## src/rtl/noc_ejector_if.sv

```systemverilog
// Flit-side and consumer-side handshake bundle for the mesh ejector, plus the
// shared flit/header types.
package noc_ejector_pkg;
   localparam int FLIT_DATA_W = 16;

   typedef enum logic [1:0] {
      FLIT_HEADER = 2'd0,
      FLIT_BODY   = 2'd1,
      FLIT_TAIL   = 2'd2,
      FLIT_RSVD   = 2'd3
   } flit_type_e;

   typedef struct packed {
      flit_type_e                 flit_type;
      logic [FLIT_DATA_W-1:0]     data;
   } flit_t;

   // Header payload layout: destination x, destination y, number of BODY flits.
   typedef struct packed {
      logic [3:0] x;
      logic [3:0] y;
      logic [7:0] tail_length;
   } header_t;
endpackage

interface noc_ejector_if #(
   parameter int DATA_W = 16
);
   import noc_ejector_pkg::*;

   flit_t               in_flit;
   logic                in_enable;
   logic                in_ack;
   logic [DATA_W-1:0]   out_data;
   logic                out_last;
   logic                out_valid;
   logic                out_ready;

   modport master (
      output in_flit, in_enable, out_ready,
      input  in_ack, out_data, out_last, out_valid
   );

   modport slave (
      input  in_flit, in_enable, out_ready,
      output in_ack, out_data, out_last, out_valid
   );
endinterface

```

## src/rtl/noc_ejector.sv

```systemverilog
// Mesh edge-port ejector: validates packet framing and destination, strips the
// header and queues payload words (with a last marker) for a local consumer.
module noc_ejector
   import noc_ejector_pkg::*;
#(
   parameter int MY_X       = 0,
   parameter int MY_Y       = 0,
   parameter int DATA_W     = 16,
   parameter int FIFO_DEPTH = 4,
   parameter int CNT_W      = 16
) (
   input  logic              clk,
   input  logic              rst,
   noc_ejector_if.slave      eif,
   output logic [CNT_W-1:0]  pkt_count,
   output logic              err_addr,
   output logic              err_proto
);

   localparam int PTR_W = $clog2(FIFO_DEPTH);
   localparam logic [3:0] MY_X4 = MY_X[3:0];
   localparam logic [3:0] MY_Y4 = MY_Y[3:0];

   typedef enum logic [1:0] {
      ST_IDLE = 2'd0,
      ST_RECV = 2'd1,
      ST_DROP = 2'd2
   } state_e;

   state_e             state_q, state_d;
   logic [CNT_W-1:0]   remaining_q, remaining_d;
   logic [CNT_W-1:0]   pkt_count_q, pkt_count_d;
   logic               err_addr_q, err_addr_d;
   logic               err_proto_q, err_proto_d;

   logic [DATA_W-1:0]  mem_data_q [FIFO_DEPTH];
   logic               mem_last_q [FIFO_DEPTH];
   logic [PTR_W-1:0]   wr_ptr_q, wr_ptr_d;
   logic [PTR_W-1:0]   rd_ptr_q, rd_ptr_d;
   logic [PTR_W:0]     count_q, count_d;

   header_t            hdr;
   logic               is_header;
   logic               is_body;
   logic               is_tail;
   logic               hdr_is_mine;
   logic [CNT_W-1:0]   tail_len_ext;
   logic               fifo_full;
   logic               fifo_empty;
   logic               in_ack;
   logic               xfer;
   logic               push;
   logic               push_last;
   logic               pop;

   assign hdr          = header_t'(eif.in_flit.data);
   assign is_header    = (eif.in_flit.flit_type == FLIT_HEADER);
   assign is_body      = (eif.in_flit.flit_type == FLIT_BODY);
   assign is_tail      = (eif.in_flit.flit_type == FLIT_TAIL);
   assign hdr_is_mine  = (hdr.x == MY_X4) && (hdr.y == MY_Y4);
   assign tail_len_ext = CNT_W'(hdr.tail_length);

   assign fifo_full  = (count_q == (PTR_W+1)'(FIFO_DEPTH));
   assign fifo_empty = (count_q == '0);

   // A header in RECV is never pushed, so it must not be stalled by a full FIFO.
   always_comb begin
      in_ack = 1'b0;
      if (rst) begin
         if (state_q == ST_RECV) begin
            in_ack = !fifo_full || is_header;
         end else begin
            in_ack = 1'b1;
         end
      end
   end

   assign xfer = eif.in_enable && in_ack;
   assign pop  = !fifo_empty && eif.out_ready;

   always_comb begin
      state_d     = state_q;
      remaining_d = remaining_q;
      pkt_count_d = pkt_count_q;
      err_addr_d  = err_addr_q;
      err_proto_d = err_proto_q;
      push        = 1'b0;
      push_last   = 1'b0;
      if (xfer) begin
         if (is_header) begin
            // A header arriving mid-packet aborts it; the new header is judged afresh.
            if (state_q == ST_RECV) begin
               err_proto_d = 1'b1;
            end
            if (hdr_is_mine) begin
               state_d     = ST_RECV;
               remaining_d = tail_len_ext;
            end else begin
               err_addr_d = 1'b1;
               state_d    = ST_DROP;
            end
         end else begin
            case (state_q)
               ST_IDLE: begin
                  err_proto_d = 1'b1;
               end
               ST_RECV: begin
                  if (is_body && remaining_q != '0) begin
                     push        = 1'b1;
                     remaining_d = remaining_q - CNT_W'(1);
                  end else if (is_tail) begin
                     if (remaining_q != '0) begin
                        err_proto_d = 1'b1;
                     end
                     push        = 1'b1;
                     push_last   = 1'b1;
                     pkt_count_d = pkt_count_q + CNT_W'(1);
                     state_d     = ST_IDLE;
                  end else begin
                     err_proto_d = 1'b1;
                     state_d     = ST_DROP;
                  end
               end
               ST_DROP: begin
                  if (is_tail) begin
                     state_d = ST_IDLE;
                  end
               end
               default: begin
                  state_d = ST_IDLE;
               end
            endcase
         end
      end
   end

   always_comb begin
      wr_ptr_d = wr_ptr_q;
      rd_ptr_d = rd_ptr_q;
      count_d  = count_q;
      if (push) begin
         wr_ptr_d = wr_ptr_q + PTR_W'(1);
      end
      if (pop) begin
         rd_ptr_d = rd_ptr_q + PTR_W'(1);
      end
      if (push && !pop) begin
         count_d = count_q + (PTR_W+1)'(1);
      end else if (pop && !push) begin
         count_d = count_q - (PTR_W+1)'(1);
      end
   end

   always_ff @(posedge clk or negedge rst) begin
      if (!rst) begin
         state_q     <= ST_IDLE;
         remaining_q <= '0;
         pkt_count_q <= '0;
         err_addr_q  <= 1'b0;
         err_proto_q <= 1'b0;
         wr_ptr_q    <= '0;
         rd_ptr_q    <= '0;
         count_q     <= '0;
         for (int i = 0; i < FIFO_DEPTH; i++) begin
            mem_data_q[i] <= '0;
            mem_last_q[i] <= 1'b0;
         end
      end else begin
         state_q     <= state_d;
         remaining_q <= remaining_d;
         pkt_count_q <= pkt_count_d;
         err_addr_q  <= err_addr_d;
         err_proto_q <= err_proto_d;
         wr_ptr_q    <= wr_ptr_d;
         rd_ptr_q    <= rd_ptr_d;
         count_q     <= count_d;
         if (push) begin
            mem_data_q[wr_ptr_q] <= DATA_W'(eif.in_flit.data);
            mem_last_q[wr_ptr_q] <= push_last;
         end
      end
   end

   assign eif.in_ack    = in_ack;
   assign eif.out_data  = mem_data_q[rd_ptr_q];
   assign eif.out_last  = mem_last_q[rd_ptr_q];
   assign eif.out_valid = !fifo_empty;

   assign pkt_count = pkt_count_q;
   assign err_addr  = err_addr_q;
   assign err_proto = err_proto_q;

endmodule

```

## src/flat_wrapper.sv

```systemverilog
// flat-port wrapper written by rule: the top's interface ports become plain ports
module noc_ejector_flat import noc_ejector_pkg::*;
#(
   parameter int MY_X       = 0,
   parameter int MY_Y       = 0,
   parameter int DATA_W     = 16,
   parameter int FIFO_DEPTH = 4,
   parameter int CNT_W      = 16
)
  (clk, rst, pkt_count, err_addr, err_proto, eif_in_flit, eif_in_enable, eif_out_ready, eif_in_ack, eif_out_data, eif_out_last, eif_out_valid);
  noc_ejector_if #(.DATA_W(DATA_W)) eif_i ();
  input  logic clk;
  input  logic rst;
  output logic [CNT_W-1:0] pkt_count;
  output logic err_addr;
  output logic err_proto;
  input wire logic [$bits(eif_i.in_flit)-1:0] eif_in_flit;
  input wire logic [$bits(eif_i.in_enable)-1:0] eif_in_enable;
  input wire logic [$bits(eif_i.out_ready)-1:0] eif_out_ready;
  output wire logic [$bits(eif_i.in_ack)-1:0] eif_in_ack;
  output wire logic [$bits(eif_i.out_data)-1:0] eif_out_data;
  output wire logic [$bits(eif_i.out_last)-1:0] eif_out_last;
  output wire logic [$bits(eif_i.out_valid)-1:0] eif_out_valid;
  assign eif_i.in_flit = eif_in_flit;
  assign eif_i.in_enable = eif_in_enable;
  assign eif_i.out_ready = eif_out_ready;
  assign eif_in_ack = eif_i.in_ack;
  assign eif_out_data = eif_i.out_data;
  assign eif_out_last = eif_i.out_last;
  assign eif_out_valid = eif_i.out_valid;
  noc_ejector #(.MY_X(MY_X), .MY_Y(MY_Y), .DATA_W(DATA_W), .FIFO_DEPTH(FIFO_DEPTH), .CNT_W(CNT_W)) u_core (.clk(clk), .rst(rst), .eif(eif_i), .pkt_count(pkt_count), .err_addr(err_addr), .err_proto(err_proto));
endmodule
```

## config.mk

```make
export PLATFORM = asap7
export DESIGN_NAME = noc_ejector_flat
export DESIGN_NICKNAME = d
export VERILOG_FILES = /design/src/rtl/noc_ejector_if.sv /design/src/rtl/noc_ejector.sv /design/src/flat_wrapper.sv
export SDC_FILE = /design/constraint.sdc
export NUM_CORES = 1
export LEC_CHECK = 0
export BUFFER_PORTS_ARGS = -buffer_cell BUFx2_ASAP7_75t_R
export CAP_MARGIN = 10
export CORE_ASPECT_RATIO = 1.5
export CORE_MARGIN = 1
export CORE_UTILIZATION = 32
export CORNER = BC
export CTS_CLUSTER_DIAMETER = 10
export CTS_CLUSTER_SIZE = 16
export DETAILED_ROUTE_END_ITERATION = 8
export PLACE_DENSITY = 0.58
export SETUP_SLACK_MARGIN = 30.0
export SLEW_MARGIN = 0
export SYNTH_ARGS = -nofsm -noshare
export SYNTH_HDL_FRONTEND = slang
export SYNTH_SLANG_ARGS = --single-unit
export TNS_END_PERCENT = 50
```

## constraint.sdc

```tcl
# times in ps, capacitances in fF
create_clock -name clk -period 234 [get_ports clk]
set_input_delay 46.8 -clock clk [delete_from_list [all_inputs] [get_ports clk]]
set_output_delay 46.8 -clock clk [all_outputs]
set_load 10 [all_outputs]
```

## asap7_excerpts/config.mk

```make
# Some lines of asap7/config.mk
# The design's config.mk overrides what is set with ?=.
export DONT_USE_CELLS          = *x1p*_ASAP7* *xp*_ASAP7*
export DONT_USE_CELLS          += SDF* ICG*
export PLACE_DENSITY ?= 0.60
export MIN_ROUTING_LAYER       ?= M2
export MIN_CLK_ROUTING_LAYER   ?= M4
export MAX_ROUTING_LAYER       ?= M7
```

## asap7_excerpts/tech.lef

```lef
# Some lines of asap7/lef/asap7_tech_1x_201209.lef
LAYER M2
  TYPE ROUTING ;
  DIRECTION HORIZONTAL ;
  WIDTH 0.018 ;
  PITCH 0.045 0.036 ;
END M2
LAYER M3
  TYPE ROUTING ;
  DIRECTION VERTICAL ;
  PITCH 0.036 ;
  WIDTH 0.018 ;
END M3
LAYER M4
  TYPE ROUTING ;
  DIRECTION HORIZONTAL ;
  PITCH 0.048 ;
  WIDTH 0.024 ;
END M4
LAYER M5
  TYPE ROUTING ;
  DIRECTION VERTICAL ;
  PITCH 0.048 ;
  WIDTH 0.024 ;
END M5
LAYER M6
  TYPE ROUTING ;
  DIRECTION HORIZONTAL ;
  PITCH 0.064 ;
  WIDTH 0.032 ;
END M6
LAYER M7
  TYPE ROUTING ;
  DIRECTION VERTICAL ;
  PITCH 0.064 ;
  WIDTH 0.032 ;
  TYPE ROUTING ;
  DIRECTION VERTICAL ;
END M7
# Some lines of asap7/lef/asap7sc7p5t_28_R_1x_220121a.lef
SITE asap7sc7p5t
  CLASS CORE ;
  SIZE 0.054 BY 0.270 ;
END asap7sc7p5t
```

## asap7_excerpts/setRC.tcl

```tcl
# Some lines of asap7/setRC.tcl
# kohm/um and fF/um, for estimates until the routed wires are extracted.
set_layer_rc -layer M2 -resistance 4.62311E-02 -capacitance 1.84542E-01
set_layer_rc -layer M3 -resistance 3.63251E-02 -capacitance 1.53955E-01
set_layer_rc -layer M4 -resistance 2.03083E-02 -capacitance 1.89434E-01
set_layer_rc -layer M5 -resistance 1.93005E-02 -capacitance 1.71593E-01
set_layer_rc -layer M6 -resistance 1.18619E-02 -capacitance 1.76146E-01
set_layer_rc -layer M7 -resistance 1.25311E-02 -capacitance 1.47030E-01
set_wire_rc -signal -resistance 3.23151E-02 -capacitance 1.73323E-01
set_wire_rc -clock -resistance 5.13971E-02 -capacitance 1.44549E-01
```

## asap7_excerpts/cells.lib

```liberty
/* An excerpt, not the whole library; the values are those that the flow read. It holds, for a
   selection of cell families, the type with the most instances after synthesis of the first run. It
   also covers part of the worst setup path after synthesis of the first run. Some of that path's
   arcs have their delay table, in full. Of an arc's conditions, only those that set its delay on
   the path are kept. Further tables are examples, with their first few index points only. All files
   have the units and conditions of the first. Everything else is left out. */
/* asap7/lib/NLDM/asap7sc7p5t_AO_RVT_FF_nldm_211120.lib.gz */
library (asap7sc7p5t_AO_RVT_FF_nldm_211120) {
  delay_model : table_lookup;
  capacitive_load_unit (1,ff);
  leakage_power_unit : "1pW";
  time_unit : "1ps";
  voltage_unit : "1V";
  nom_temperature : 0;
  nom_voltage : 0.77;
  operating_conditions (PVT_0P77V_0C) {
    process : 1;
    temperature : 0;
    voltage : 0.77;
  }
  cell (AO21x1_ASAP7_75t_R) {
    area : 0.08748;
    leakage_power () {
      value : 82.0151;
    }
    pin (Y) {
      direction : output;
      function : "(A1 * A2) + (B)";
    }
    pin (A1) {
      direction : input;
      capacitance : 0.620008;
      rise_capacitance : 0.620008;
      fall_capacitance : 0.611597;
    }
    pin (A2) {
      direction : input;
      capacitance : 0.634173;
      rise_capacitance : 0.634173;
      fall_capacitance : 0.634001;
    }
    pin (B) {
      direction : input;
      capacitance : 0.634463;
      rise_capacitance : 0.626818;
      fall_capacitance : 0.634463;
    }
  }
}
/* asap7/lib/NLDM/asap7sc7p5t_SIMPLE_RVT_FF_nldm_211120.lib.gz */
library (asap7sc7p5t_SIMPLE_RVT_FF_nldm_250407) {
  lu_table_template (delay_template_7x7) {
    variable_1 : input_net_transition;
    variable_2 : total_output_net_capacitance;
  }
  cell (NOR2x1_ASAP7_75t_R) {
    area : 0.08748;
    cell_leakage_power : 45.8729;
    leakage_power () {
      value : 45.8729;
    }
    pin (Y) {
      direction : output;
      function : "(!A * !B)";
    }
    pin (A) {
      direction : input;
      capacitance : 1.08944;
      rise_capacitance : 1.05275;
      fall_capacitance : 1.08944;
    }
    pin (B) {
      direction : input;
      capacitance : 1.10419;
      rise_capacitance : 1.10419;
      fall_capacitance : 1.10223;
    }
  }
  cell (NOR2x2_ASAP7_75t_R) {
    area : 0.1458;
    pin (Y) {
      direction : output;
      function : "(!A * !B)";
      timing () {
        related_pin : "B";
        timing_sense : negative_unate;
        timing_type : combinational;
        cell_fall (delay_template_7x7) {
          index_1 ("5, 10, 20, 40, 80, 160, 320");
          index_2 ("1.44, 2.88, 5.76, 11.52, 23.04, 46.08, 92.16");
          values ( \
            "5.86813, 7.70801, 11.1926, 17.9782, 31.4243, 58.2218, 111.784", \
            "7.20706, 9.18673, 12.7118, 19.545, 33.0224, 59.8424, 113.377", \
            "8.93499, 11.553, 15.7468, 22.679, 36.2024, 63.0602, 116.682", \
            "11.2469, 14.6501, 20.1329, 28.7236, 42.6161, 69.531, 123.135", \
            "14.3224, 18.793, 26.023, 37.358, 54.6758, 82.4575, 136.105", \
            "18.4472, 24.3319, 33.7411, 48.7668, 71.5415, 106.529, 162.142", \
            "23.7494, 31.6237, 44.0818, 63.6772, 93.9787, 140.067, 210.148" \
          );
        }
      }
    }
    pin (A) {
      direction : input;
      capacitance : 2.10831;
      rise_capacitance : 2.03878;
      fall_capacitance : 2.10831;
    }
    pin (B) {
      direction : input;
      capacitance : 2.22658;
      rise_capacitance : 2.22658;
      fall_capacitance : 2.22236;
    }
  }
  cell (XNOR2x1_ASAP7_75t_R) {
    area : 0.17496;
    pin (Y) {
      direction : output;
      function : "(A * B) + (!A * !B)";
      timing () {
        related_pin : "B";
        timing_sense : positive_unate;
        timing_type : combinational;
        when : "A";
        cell_rise (delay_template_7x7) {
          index_1 ("5, 10, 20, 40, 80, 160, 320");
          index_2 ("0.72, 1.44, 2.88, 5.76, 11.52, 23.04, 46.08");
          values ( \
            "14.3222, 15.7682, 18.2231, 22.494, 30.3464, 45.5787, 75.8628", \
            "15.2475, 16.6891, 19.1478, 23.4367, 31.2991, 46.5346, 76.8268", \
            "16.9695, 18.4264, 20.9045, 25.2026, 33.086, 48.3294, 78.6228", \
            "19.5197, 21.0044, 23.5344, 27.9265, 35.9312, 51.2158, 81.4997", \
            "23.2016, 24.7284, 27.3424, 31.7906, 39.8175, 55.2088, 85.5677", \
            "27.9449, 29.6063, 32.3423, 36.9622, 45.0867, 60.4646, 90.863", \
            "33.4665, 35.3585, 38.4442, 43.3694, 51.7756, 67.3256, 97.8166" \
          );
        }
      }
    }
    pin (A) {
      direction : input;
      capacitance : 1.68122;
      rise_capacitance : 1.63658;
      fall_capacitance : 1.68122;
    }
    pin (B) {
      direction : input;
      capacitance : 1.69924;
      rise_capacitance : 1.68495;
      fall_capacitance : 1.69924;
    }
  }
}
/* asap7/lib/NLDM/asap7sc7p5t_SEQ_RVT_FF_nldm_220123.lib */
library (asap7sc7p5t_SEQ_RVT_FF_nldm_220123) {
  power_lut_template (passive_power_template_7x1) {
    variable_1 : input_transition_time;
  }
  cell (DFFASRHQNx1_ASAP7_75t_R) {
    area : 0.37908;
    leakage_power () {
      value : 190.671;
    }
    pin (QN) {
      direction : output;
      function : "IQN";
    }
    pin (CLK) {
      direction : input;
      capacitance : 0.503152;
      rise_capacitance : 0.503152;
      fall_capacitance : 0.502958;
      internal_power () {
        when : "(!D * !RESETN * !SETN * !QN)";
        rise_power (passive_power_template_7x1) {
          index_1 ("5, 10");
          values ( \
            "0.3345, 0.32966" \
          );
        }
      }
    }
    pin (D) {
      direction : input;
      capacitance : 0.623429;
      rise_capacitance : 0.623429;
      fall_capacitance : 0.620511;
    }
    pin (RESETN) {
      direction : input;
      capacitance : 0.802909;
      rise_capacitance : 0.802909;
      fall_capacitance : 0.800303;
    }
    pin (SETN) {
      direction : input;
      capacitance : 1.16446;
      rise_capacitance : 1.16211;
      fall_capacitance : 1.16446;
    }
    ff (IQN,IQNN) {
      clear : "!SETN";
      clocked_on : "CLK";
      next_state : "!D";
      preset : "!RESETN";
    }
  }
}
```

**Word level (Yosys, flattened, before mapping)**

Index checks and enable logic that the tools add are counted.

- Flip-flop bits (word level): 111
- Latch bits: 0
- Bits in writable memories: 0
- ROM bits: 0
- Input port bits: 22
- Output and inout port bits: 37
- Word-level logic and storage cells: 109
- Memories kept: 0

- Add/subtract/negate cells: 6
- $mul: 0
- Div/mod/pow operators: 0
- Order comparisons: 3
- Equality and inequality tests: 11
- Shifts and indexed selects: 0
- Muxes and demuxes: 41
- Bitwise logic cells: 5
- Reduce and logical (&&, ||, !) cells: 27

Operators by type and width:

| kind | count |
|---|---|
| 2-to-1 mux 16 bit | 7 |
| bitwise mux 64 bit | 1 |
| binary-select mux 16 bit (select 2 bit) | 1 |
| demux 16 bit (select 2 bit) | 1 |
| 2-to-1 mux 1 bit | 19 |
| adder 16 x 1 -> 16 bit, second input constant | 1 |
| nonzero test 16 bit | 1 |
| subtractor 16 x 1 -> 16 bit, second input constant | 1 |
| 2-to-1 mux 2 bit | 5 |
| AND reduction 5 bit | 2 |
| logical NOT 4 bit | 2 |
| AND reduction 4 bit | 2 |
| nonzero test 2 bit | 4 |
| logical AND 1 bit | 7 |
| >= comparator 3 bit, second input constant | 2 |
| 2-to-1 mux 3 bit | 2 |
| inverter 2 -> 3 bit | 2 |
| case mux 2 bit (3 select lines) | 1 |
| adder 2 x 1 -> 2 bit, second input constant | 2 |
| bitwise mux 4 bit | 1 |
| equality test 2 x 1 -> 1 bit, second input constant | 2 |
| equality test 2 bit, second input constant | 2 |
| logical NOT 1 bit | 4 |
| logical NOT 2 bit | 2 |
| 16 further kinds | 19 |

**Depth between registers and ports, before layout**

Gate-level depths: netlist of the first run.

- Depth in word-level cells: 11
- Depth in mapped cells: 10

**Least setup slack after synthesis of the first run**

Ideal clock, no wire load.

- Path type: in2reg
- Start: input eif_in_flit[16]
- End: register u_core.pkt_count_q[15], in the netlist u_core.pkt_count[15]
- Data arrival time: 231.0 ps
- Data required time: 218.7 ps
- Path slack: -12.3 ps
- Stages: 7
- Path through: BUFx3 NOR2x2 OR4x2 OR5x1 OR5x1 NOR2x1 XNOR2x1

- Longest elaborated chain between the ends: 6
- Elaborated cells on any way between the ends: 11

RTL lines:

| what | RTL line | text |
|---|---|---|
| start: declaration | flat_wrapper.sv:17 | `input wire logic [$bits(eif_i.in_flit)-1:0] eif_in_flit;` |
| logical NOT 2 bit | noc_ejector.sv:57 | `assign is_header = (eif.in_flit.flit_type == FLIT_HEADER);` |
| logical OR 1 bit | noc_ejector.sv:71 | `in_ack = !fifo_full \|\| is_header;` |
| 2-to-1 mux 1 bit | noc_ejector.sv:70 | `if (state_q == ST_RECV) begin` |
| 2-to-1 mux 1 bit | noc_ejector.sv:69 | `if (rst) begin` |
| logical AND 1 bit | noc_ejector.sv:78 | `assign xfer = eif.in_enable && in_ack;` |
| AND reduction 5 bit (no line) (*) | - |  |
| end signal: assignment | noc_ejector.sv:171 | `pkt_count_q <= pkt_count_d;` |
| end: declaration | noc_ejector.sv:32 | `logic [CNT_W-1:0] pkt_count_q, pkt_count_d;` |

Mark *: on every way between the ends. The rest lies on a longest branch, timed or not.
A chain may end at the register's enable or synchronous reset.

**Worst setup path after layout of the first run**

- Start: register u_core.rd_ptr_q[0]
- End: output eif_out_data[15]

- Longest elaborated chain between the ends: 4

RTL lines:

| what | RTL line | text |
|---|---|---|
| start: declaration | noc_ejector.sv:39 | `logic [PTR_W-1:0] rd_ptr_q, rd_ptr_d;` |
| start signal: assignment | noc_ejector.sv:175 | `rd_ptr_q <= rd_ptr_d;` |
| inverter 2 -> 3 bit (implied by the code) | noc_ejector.sv:185 | `assign eif.out_data = mem_data_q[rd_ptr_q];` |
| binary-select mux 16 bit (select 2 bit) | noc_ejector.sv:185 |  |
| 2-to-1 mux 16 bit (implied by the code) (2 in series) | noc_ejector.sv:185 |  |
| end: declaration | flat_wrapper.sv:21 | `output wire logic [$bits(eif_i.out_data)-1:0] eif_out_data;` |

No other way between the ends. The select of a mux whose other input is x is not followed.

**The excerpt's cells in the synthesized netlist of the first run**

Cells by type:

| cell | count | area of all instances (sq um) |
|---|---|---|
| DFFASRHQNx1 | 111 | 42.078 |
| AO21x1 | 92 | 8.048 |
| NOR2x1 | 79 | 6.911 |
| XNOR2x1 | 1 | 0.175 |
| NOR2x2 | 1 | 0.146 |
| types not in the excerpt (32) | 309 | 30.195 |
| all cells | 593 | 87.553 |

**Cell delays on the worst setup path before layout of the first run**

Ideal clock, no wire load.

- Path type: in2reg
- Arrival at the input port: 46.8 ps

Arc by arc:

| cell | arc | edge in and out | input slew (ps) | fanout | output load (fF) | cell delay (ps) | output arrival (ps) |
|---|---|---|---|---|---|---|---|
| BUFx3 | A -> Y | rise -> rise | 0.0 | 8 | 7.26 | 16.1 | 62.9 |
| NOR2x2 | B -> Y | rise -> fall | 17.5 | 7 | 4.34 | 13.0 | 75.9 |
| OR4x2 | C -> Y | fall -> fall | 15.9 | 7 | 6.99 | 43.4 | 119.3 |
| OR5x1 | B -> Y | fall -> fall | 26.4 | 4 | 3.10 | 40.9 | 160.2 |
| OR5x1 | D -> Y | fall -> fall | 23.8 | 3 | 2.65 | 41.6 | 201.8 |
| NOR2x1 | B -> Y | fall -> rise | 21.6 | 1 | 1.68 | 12.9 | 214.8 |
| XNOR2x1 | B -> Y | rise -> rise | 16.8 | 1 | 0.62 | 16.2 | 231.0 |

- Data arrival time: 231.0 ps
- Data required time: 218.7 ps
- Path slack: -12.3 ps

==> results.ini, run 1 <==
[synth]
ys_ff_latch = 111
avgSynthCellArea_um2 = 0.148
synthFlopType = DFFASRHQNx1
synth_simple_gate_area_share_pct = 20.8
syn-cell-area_um2 = 87.6
netlist_instances = 593
yosysSeqAreaShare_pct = 48.1
synthArstFlopShare_pct = 100
yosysUniqueCellTypes = 37
yosys.area_share.xor_xnor_pct = 3.86
synth_compound_gate_area_share_pct = 20.4
yosysWarnings = 1
synthAdderAreaFrac_pct = 0
synth_comb_area_leader = simple AND/OR/NAND/NOR gates

[final_layout]
most-common-layout-cells = 111 x DFFASRHQNx1, 111 x TIEHIx1, 91 x AO21x1, 66 x BUFx3, 59 x NOR2x2
fin_nets = 855
nFillCells = 1434
layout-drive-gt1-share_pct = 40.8
postLayoutCoreUtil_pct = 42.7
n_antenna_cell = 0
area_delta_synth_final_pct = 31.0

[die]
pin_count = 59
coreArea_um2 = 269
rows = 74
die_h_um = 22.3
die_w_um = 15.5
initial_core_util_pct = 32.6
dieArea_um2 = 345

[sta]
max_slew.worst_pin.slew_ps = 335
fmax_mhz = 3870
fin_skew_ps = 5.14
finalWorstSetupSlack_ps = -24.4
period_needed_ps = 258
finalMaxSlewViolations = 34
finalCritPeriodShare_pct = 110
relSlewSlack_pct = -4.53
setup_viol = 19
rsz0062_at_grt = true
hold_viol = 3
whs_ps = -0.788

[power]
power-per-cell-area_mw_per_mm2 = 30400
leakage_nw = 67.9
ir_drop_mv = 7.09

[global_routing]
grt_overflow = 0
grt_usage_pct = 7.01
grt_pass1_wl_um = 3120
grt_max_degree = 114
grt_pass1_vias = 5997

[routing]
drt_iter0_drc = 108
route.detailed.drc = 0
wl_m2_um = 733
viasPerCell = 6.26
num_vias = 6168
routed.top_layer = M5
routed_wl_um = 1980
wl_m3_um = 1080
post_drt_wl_per_cell_um = 2.01
postRouteAntennaNets = 0
wl_m4_um = 128
firstDrtPassIters = 4

[clock_tree]
cts_tree = done
clk_path_buf_depth = 2
cts_buffers = 9
cts.sinks = 111
htreeDepth = 3
clk_pin_slew_ps = 25
cts_root_buf = BUFx4
clk_latency_ps = 52

[min_path]
holdCritPathClass = in2async

[run_status]
status = finished, violations left
violations = hold timing, slew limit, setup timing

[worst_setup_path]
cp.arrival_ps = 212
path_max_fanout = 7
start_kind = register
r2r_start = u_core.remaining_q[8]
crit_type = reg2out
endpoint_kind = primary output
cp.required_ps = 187
worstSetupStartpoint = u_core.rd_ptr_q[0]

[placement]
pre_cts_ws_ps = -1.80
gp_congestion = 0.535
dp_hpwl_um = 1350
port_buffers = 58

[run]
maxCapViolations = 0

==> kinds of logic (layout without fill, tap and decap cells) <==
group,Yosys count,in the layout
AOI/OAI and AO/OA,175,175
DFF,111,111
xor gates and xnor gates,21,21
and+or+nand+nor,195,195
other,1,111
buffers and inverters,90,225
==> cells in the mapped netlist, types with 3 or more instances <==
cell type / instances / area (µm²)
BUFx3: 9 / 0.787
AND3x1: 12 / 1.05
OR4x1: 8 / 0.816
INVx1: 57 / 2.49
AOI22x1: 3 / 0.437
AND4x1: 4 / 0.408
OR2x2: 22 / 1.92
XNOR2x2: 20 / 3.21
OA21x2: 8 / 0.816
NOR2x1: 79 / 6.91
OAI21x1: 22 / 2.57
OR3x1: 17 / 1.49
AND5x1: 4 / 0.467
AO21x1: 92 / 8.05
AO22x1: 3 / 0.394
BUFx2: 14 / 1.02
OR5x1: 4 / 0.467
DFFASRHQNx1: 111 / 42.1
NAND2x1: 26 / 2.27
AND2x2: 11 / 0.962
BUFx6f: 8 / 1.17
AO21x2: 11 / 1.12
AOI21x1: 9 / 1.05
OA211x2: 23 / 2.68
==> routing by layer <==
metal	GRT usage, %	up-vias
M1	-	2353
M2	15.2	3561
M3	15.3	216
M4	1.72	38
M5	1.69	0
M6	0	0
M7	0	-
==> report_power, final <==
part / switching, mW / total, mW / internal, mW
Combinational: 1.00 / 1.97 / 0.968
Sequential: 0.195 / 1.13 / 0.935
Clock: 0.248 / 0.391 / 0.143
Total: 1.45 / 3.49 / 2.05
==> critical path, cell delays in order (launching register included) <==
cell and delay [ps]:
DFFASRHQNx1 50, BUFx3 20, BUFx12f 16, NAND2x2 6, OA211x2 27, AO21x1 19, BUFx6f 18
==> final cells by class <==
type	instances	area, µm²	share of cell area (%)
Multi-Input combinational cell	391	43.7	38.1
Timing Repair Buffer	152	15.6	13.6
Sequential cell	111	42.1	36.7
Tap cell	148	4.32	3.76
Clock inverter	4	0.350	0.305
Inverter	57	2.54	2.21
Clock buffer	12	1.30	1.13
Tie cell	111	4.86	4.23
==> through the flow <==
step                setup TNS (ps)  instance area [µm²]  total power, mW  std cells
floorplan                     -111                 96.3             2.50        703
global placement           -0.0963                  107             2.82        948
global route                  -555                  115             3.60        986
CTS                           -359                  113             3.47        979
detailed placement           -5.34                  107             2.83        948
finish                        -375                  115             3.49        986
==> registers in the layout (all words and copies together), names as in the netlist, 2 cells and up <==
signal and count:
u_core.remaining_q 16, u_core.wr_ptr_q 2, u_core.count_q 3, u_core.state_q 2, u_core.mem_data_q 64, u_core.pkt_count 16
u_core.mem_last_q 4, u_core.rd_ptr_q 2
==> final timing paths <==
kind | cells after the start | endpoint | slack, ps
worst min register to register | 1 | u_core.err_addr | 38
min in group clk | 2 | u_core.mem_data_q[28] | 12
worst min-delay path | 2 | u_core.remaining_q[10] | -0.8
max in group asynchronous | 2 | u_core.mem_data_q[56] | 121
worst max-delay path | 6 | eif_out_data[15] | -24
worst max register to register | 7 | u_core.mem_data_q[19] | -2
==> what timing repair did <==
| action | 4_1_cts | 5_1_grt |
|---|---|---|
| hold buffers | 0 | 0 |
| resized for setup | 96 | 23 |
| setup buffers | 8 | 3 |
| cloned | 7 | 4 |
| endpoints found under the setup margin | 117 | 112 |
| pin swaps | 33 | 40 |
(Power assumes the default switching activity.)
==> run 2: changes to the inputs <==
SKIP_CTS_REPAIR_TIMING = 1   (was unset)
==> run 2 against run 1 <==
Effect of this change: the run ends with slew limit, setup timing unresolved; flip-flop and latch count unchanged; sequential share of layout area up 0.29 points; critical path depth unchanged; final area down 0.78%; critical path type unchanged; largest power group unchanged.
==> results.ini, run 2 (synthesis gave the netlist of run 1 again) <==
[sta]
hold_viol = 0  ; -3
finalWorstSetupSlack_ps = -19.4  ; +4.99 ps
rsz0062_at_grt = true
setup_viol = 17  ; -2
max_slew.worst_pin.slew_ps = 323  ; -11.5 ps
relSlewSlack_pct = -0.947  ; +3.6 points
finalCritPeriodShare_pct = 108  ; -2.1 points
timing.setup.tns_ps = -290  ; +85.1 ps
fmax_mhz = 3950  ; +2.0%
fin_skew_ps = 4.89  ; -0.251 ps
period_needed_ps = 253  ; -4.99 ps
finalMaxSlewViolations = 9  ; -74%

[worst_setup_path]
regToRegSetupSlack_ps = 0.9  ; +3 ps
crit_slowest_cell = DFFASRHQNx1
crit_type = reg2out
cp.required_ps = 187  ; about the same
endpoint_kind = primary output
start_kind = register
cp.arrival_ps = 207  ; -5 ps
path_max_fanout = 7  ; unchanged
crit_top_cell = BUFx6f
critPathMaxStageDelay_ps = 45  ; -4 ps
crit_chain = BUFx6f -> BUFx12f -> NAND2x1 -> OA211x2 -> AO21x1 -> BUFx6f

[final_layout]
fin_nets = 851  ; -0.47%
largest_reg_flops = 64  ; unchanged
area_delta_synth_final_pct = 30.0
final_cells = 982  ; -0.41%
largest-register = u_core.mem_data_q
most-common-layout-cells = 111 x DFFASRHQNx1, 111 x TIEHIx1, 91 x AO21x1, 61 x BUFx3, 60 x NOR2x2
n_antenna_cell = 0  ; unchanged
nFillCells = 1448  ; +0.98%
layout-drive-gt1-share_pct = 39.9  ; -0.88 points

[run_status]
status = finished, violations left
violations = slew limit, setup timing

[power]
ir_drop_mv = 6.76  ; -4.7%
power-per-cell-area_mw_per_mm2 = 30500  ; +0.30%
leakage_nw = 66.6  ; -1.9%

[clock_tree]
cts_buffers = 9  ; unchanged
cts_tree = done
clk_latency_ps = 52  ; about the same
clk_pin_slew_ps = 24  ; about the same
cts_root_buf = BUFx4
htreeDepth = 3  ; unchanged
clk_path_buf_depth = 2  ; unchanged
cts.sinks = 111  ; unchanged

[placement]
gp_congestion = 0.535  ; unchanged
port_buffers = 58  ; unchanged
dp_hpwl_um = 1350  ; unchanged
dp.cells = 948  ; unchanged

[routing]
post_drt_wl_per_cell_um = 1.99  ; -0.91%
routed_wl_um = 1960  ; -1.3%
num_vias = 6130  ; -0.62%
viasPerCell = 6.24  ; -0.21%
firstDrtPassIters = 4  ; unchanged
route.detailed.drc = 0  ; unchanged
postRouteAntennaNets = 0  ; unchanged
drt_iter0_drc = 139  ; +29%

[global_routing]
grt_pass1_wl_um = 2950  ; -5.3%
grt_max_degree = 114  ; unchanged
grt_pass1_vias = 5834  ; -2.7%
grt_overflow = 0  ; unchanged
grt_usage_pct = 6.60  ; -0.42 points

[die]
pin_count = 59  ; unchanged
rows = 74  ; unchanged
die_w_um = 15.5  ; unchanged
die_h_um = 22.3  ; unchanged
initial_core_util_pct = 32.6  ; unchanged
dieArea_um2 = 345  ; unchanged
coreArea_um2 = 269  ; unchanged

[min_path]
holdCritPathClass = in2async

[run]
maxCapViolations = 0  ; unchanged

run 2: metrics by stage:
stage          area [µm²]  hold slack, ps  setup WS [ps]  utilization [%]  power (mW)
3_5_place_dp          107            37.6          -1.80             39.9        2.83
6_report              114            2.62          -19.4             42.4        3.48
5_1_grt               114            8.83          -26.5             42.4        3.58
4_1_cts               109            10.4          -46.9             40.5        3.20
2_1_floorplan        96.3            29.9          -6.82                -        2.50
3_3_place_gp          107            37.1        -0.0963             39.9        2.82
run 2: worst paths after layout:
check | startpoint | end | cells after the start
setup / recovery | u_core.rd_ptr_q[0] | eif_out_data[0] | 6
hold / removal | rst | u_core.remaining_q[8] | 2
setup reg to reg | u_core.remaining_q[7] | u_core.mem_last_q[1] | 7
hold reg to reg | u_core.err_addr | u_core.err_addr | 1
max in group asynchronous | rst | u_core.mem_data_q[56] | 2
min in group clk | eif_in_flit[6] | u_core.mem_data_q[38] | 2
run 2: metal layers:
| metal | vias up | routed length (µm) | track usage [%] | part of all wire (%) |
|---|---|---|---|---|
| M7 | - | 0 | 0 | 0 |
| M5 | 0 | 39 | 1.69 | 2.0 |
| M2 | 3506 | 712 | 14.3 | 36 |
| M6 | 0 | 0 | 0 | 0 |
| M4 | 37 | 139 | 1.72 | 7.1 |
| M1 | 2345 | - | - | - |
| M3 | 242 | 1060 | 14.3 | 54 |
run 2: area by class of cell:
class,instances,area [µm²],share of cell area (%)
sequential,111,42.1,37.0
inverter,57,2.55,2.24
clock inverter,4,0.350,0.307
tie,111,4.86,4.27
multi-input combinational,391,43.3,38.0
tap,148,4.32,3.79
timing repair buffer,148,15.1,13.2
clock buffer,12,1.30,1.14
run 2: power by group:
group          total, mW  switching, mW  internal (mW)  leakage (nW)
Combinational       1.96          0.997          0.958          51.7
Sequential          1.13          0.195          0.935          13.7
Clock              0.389          0.246          0.143          1.26
run 2: critical path: cells and delay by family (launching register included):
family | cells | cell delay (ps)
AND/OR/NAND/NOR | 1 | 6
buffers and inverters | 3 | 53
flip-flops | 1 | 45
AO/OA/AOI/OAI | 2 | 45
==> run 3: changes to the inputs <==
CORE_UTILIZATION = 54   (was 32)
PLACE_DENSITY = 0.84   (was 0.58)
==> run 3 against run 2 <==
Effect of this change: the flow finishes with violations (setup timing); highest routed layer unchanged; critical path type unchanged; total power up 1.5%; non-clock buffer count up 10; sequential share of layout area is 0.45 points lower; sequential power about the same; final area is 1.2% higher; clock-buffer cell count up 2; maximum frequency is 1.9% lower.
==> results.ini, run 3 (synthesis gave the netlist of run 1 again) <==
[worst_setup_path]
start_kind = register
cp.required_ps = 187  ; about the same
path_max_fanout = 11  ; +4
crit_chain = BUFx3 -> BUFx12f -> NAND2x1 -> OA211x2 -> AO21x1 -> BUFx6f
endpoint_kind = primary output
crit_slowest_cell = DFFASRHQNx1
cp.arrival_ps = 212  ; +5 ps
critPathMaxStageDelay_ps = 46  ; about the same
path_buf_inv = 3  ; unchanged
cp_top_family = buffers and inverters
crit_type = reg2out

[clock_tree]
clk_latency_ps = 50  ; about the same
cts_buffers = 9  ; unchanged
cts.sinks = 111  ; unchanged
cts_tree = done
cts_root_buf = BUFx4
clk_path_buf_depth = 2  ; unchanged
htreeDepth = 3  ; unchanged
clk_pin_slew_ps = 23  ; about the same

[global_routing]
grt_usage_pct = 9.66  ; +3.1 points
grt_overflow = 0  ; unchanged
grt_pass1_vias = 5807  ; -0.46%
grt_max_degree = 113  ; -0.88%
grt_pass1_wl_um = 2730  ; -7.4%

[sta]
whs_ps = 12.8  ; +10.2 ps
fmax_mhz = 3870  ; -1.9%
rsz0062_at_grt = true
finalMaxSlewViolations = 0  ; -9
hold_viol = 0  ; unchanged
max_slew.worst_pin.slew_ps = 173  ; -150 ps
setup_viol = 17  ; unchanged
finalWorstSetupSlack_ps = -24.3  ; -4.91 ps
fin_skew_ps = 3.88  ; -1.01 ps
finalCritPeriodShare_pct = 110  ; +2.1 points
relSlewSlack_pct = 46.0  ; +47 points
period_needed_ps = 258  ; +4.91 ps

[placement]
dpl_cell_area_um2 = 105  ; -1.7%
dp_hpwl_um = 1260  ; -6.1%
port_buffers = 58  ; unchanged
gp_congestion = 0.539  ; +0.80%

[final_layout]
largest_reg_flops = 64  ; unchanged
layout-drive-gt1-share_pct = 41.2  ; +1.3 points
most-common-layout-cells = 111 x DFFASRHQNx1, 111 x TIEHIx1, 91 x AO21x1, 61 x NOR2x2, 54 x BUFx3
fin_area_um2 = 115  ; +1.2%
largest-register = u_core.mem_data_q
area_delta_synth_final_pct = 31.6
fin_nets = 861  ; +1.2%
n_antenna_cell = 0  ; unchanged

[die]
rows = 57  ; -23%
dieArea_um2 = 218  ; -37%
die_h_um = 17.6  ; -21%
die_w_um = 12.4  ; -20%
initial_core_util_pct = 54.9  ; +22 points
coreArea_um2 = 160  ; -41%
pin_count = 59  ; unchanged

[power]
power-per-cell-area_mw_per_mm2 = 30600  ; +0.28%
ir_drop_mv = 16.9  ; +150%
leakage_nw = 70.1  ; +5.2%
power_mw = 3.53  ; +1.5%

[routing]
viasPerCell = 6.86  ; +9.9%
post_drt_wl_per_cell_um = 2.12  ; +6.3%
route.detailed.drc = 0  ; unchanged
num_vias = 6573  ; +7.2%
firstDrtPassIters = 3  ; -1
drt_iter0_drc = 202  ; +45%
routed_wl_um = 2030  ; +3.7%
postRouteAntennaNets = 0  ; unchanged

[run]
maxCapViolations = 0  ; unchanged

[run_status]
status = finished, violations left
violations = setup timing

[min_path]
holdCritPathClass = in2reg

==> run 3: path summary, 6_finish.rpt <==
path | from | endpoint | slack, ps | cells after the start
worst max-delay path | u_core.rd_ptr_q[0] | eif_out_data[2] | -24 | 6
worst min-delay path | eif_in_flit[13] | u_core.mem_data_q[61] | 13 | 2
min in group asynchronous | rst | u_core.state_q[0] | 30 | 3
worst min register to register | u_core.err_proto | u_core.err_proto | 38 | 1
max in group asynchronous | rst | u_core.mem_data_q[52] | 151 | 3
worst max register to register | u_core.remaining_q[3] | u_core.mem_data_q[7] | 0.5 | 7
==> run 3: per-layer routing <==
metal / global-route usage (%) / vias up / routed length, µm
M7: 0 / - / 0
M6: 0 / 0 / 0
M5: 2.29 / 0 / 52
M4: 2.36 / 50 / 232
M3: 22.0 / 520 / 1170
M2: 20.2 / 3636 / 571
M1: - / 2367 / -
==> run 3: area by class of cell <==
| type | instances | area (µm²) |
|---|---|---|
| multi-input cells | 391 | 43.5 |
| flip-flops and latches | 111 | 42.1 |
| well taps | 114 | 3.32 |
| repair buffers | 158 | 17.2 |
| inverters | 57 | 2.58 |
| clock inverters | 2 | 0.160 |
| clock buffers | 14 | 1.55 |
| fillers | 659 | 44.3 |
| tie cells | 111 | 4.86 |
==> run 3: worst reg2reg max path: stages, from the launching register on <==
cell         delay (ps)
DFFASRHQNx1          48
AND5x2               34
AND4x2               32
NOR3x2               17
OA211x2              40
BUFx12f              22
NOR2x2               14
AO21x2               13
==> run 3: report_power, final <==
group	leakage, nW	switching [mW]	total, mW	internal, mW
sequential	13.7	0.204	1.14	0.933
clock	1.31	0.229	0.391	0.162
combinational	55.1	1.02	2.00	0.984
total	70.1	1.45	3.53	2.08
==> run 3: through the flow <==
stage | setup slack, ps | TNS (ps) | std cells | utilization (%)
2_1_floorplan | -6.82 | -111 | 703 | -
3_3_place_gp | 0.979 | 0 | 903 | 66.0
6_report | -24.3 | -337 | 958 | 72.2
3_5_place_dp | -4.10 | -8.24 | 903 | 66.0
5_1_grt | -27.7 | -420 | 958 | 72.2
4_1_cts | -37.9 | -619 | 919 | 67.1
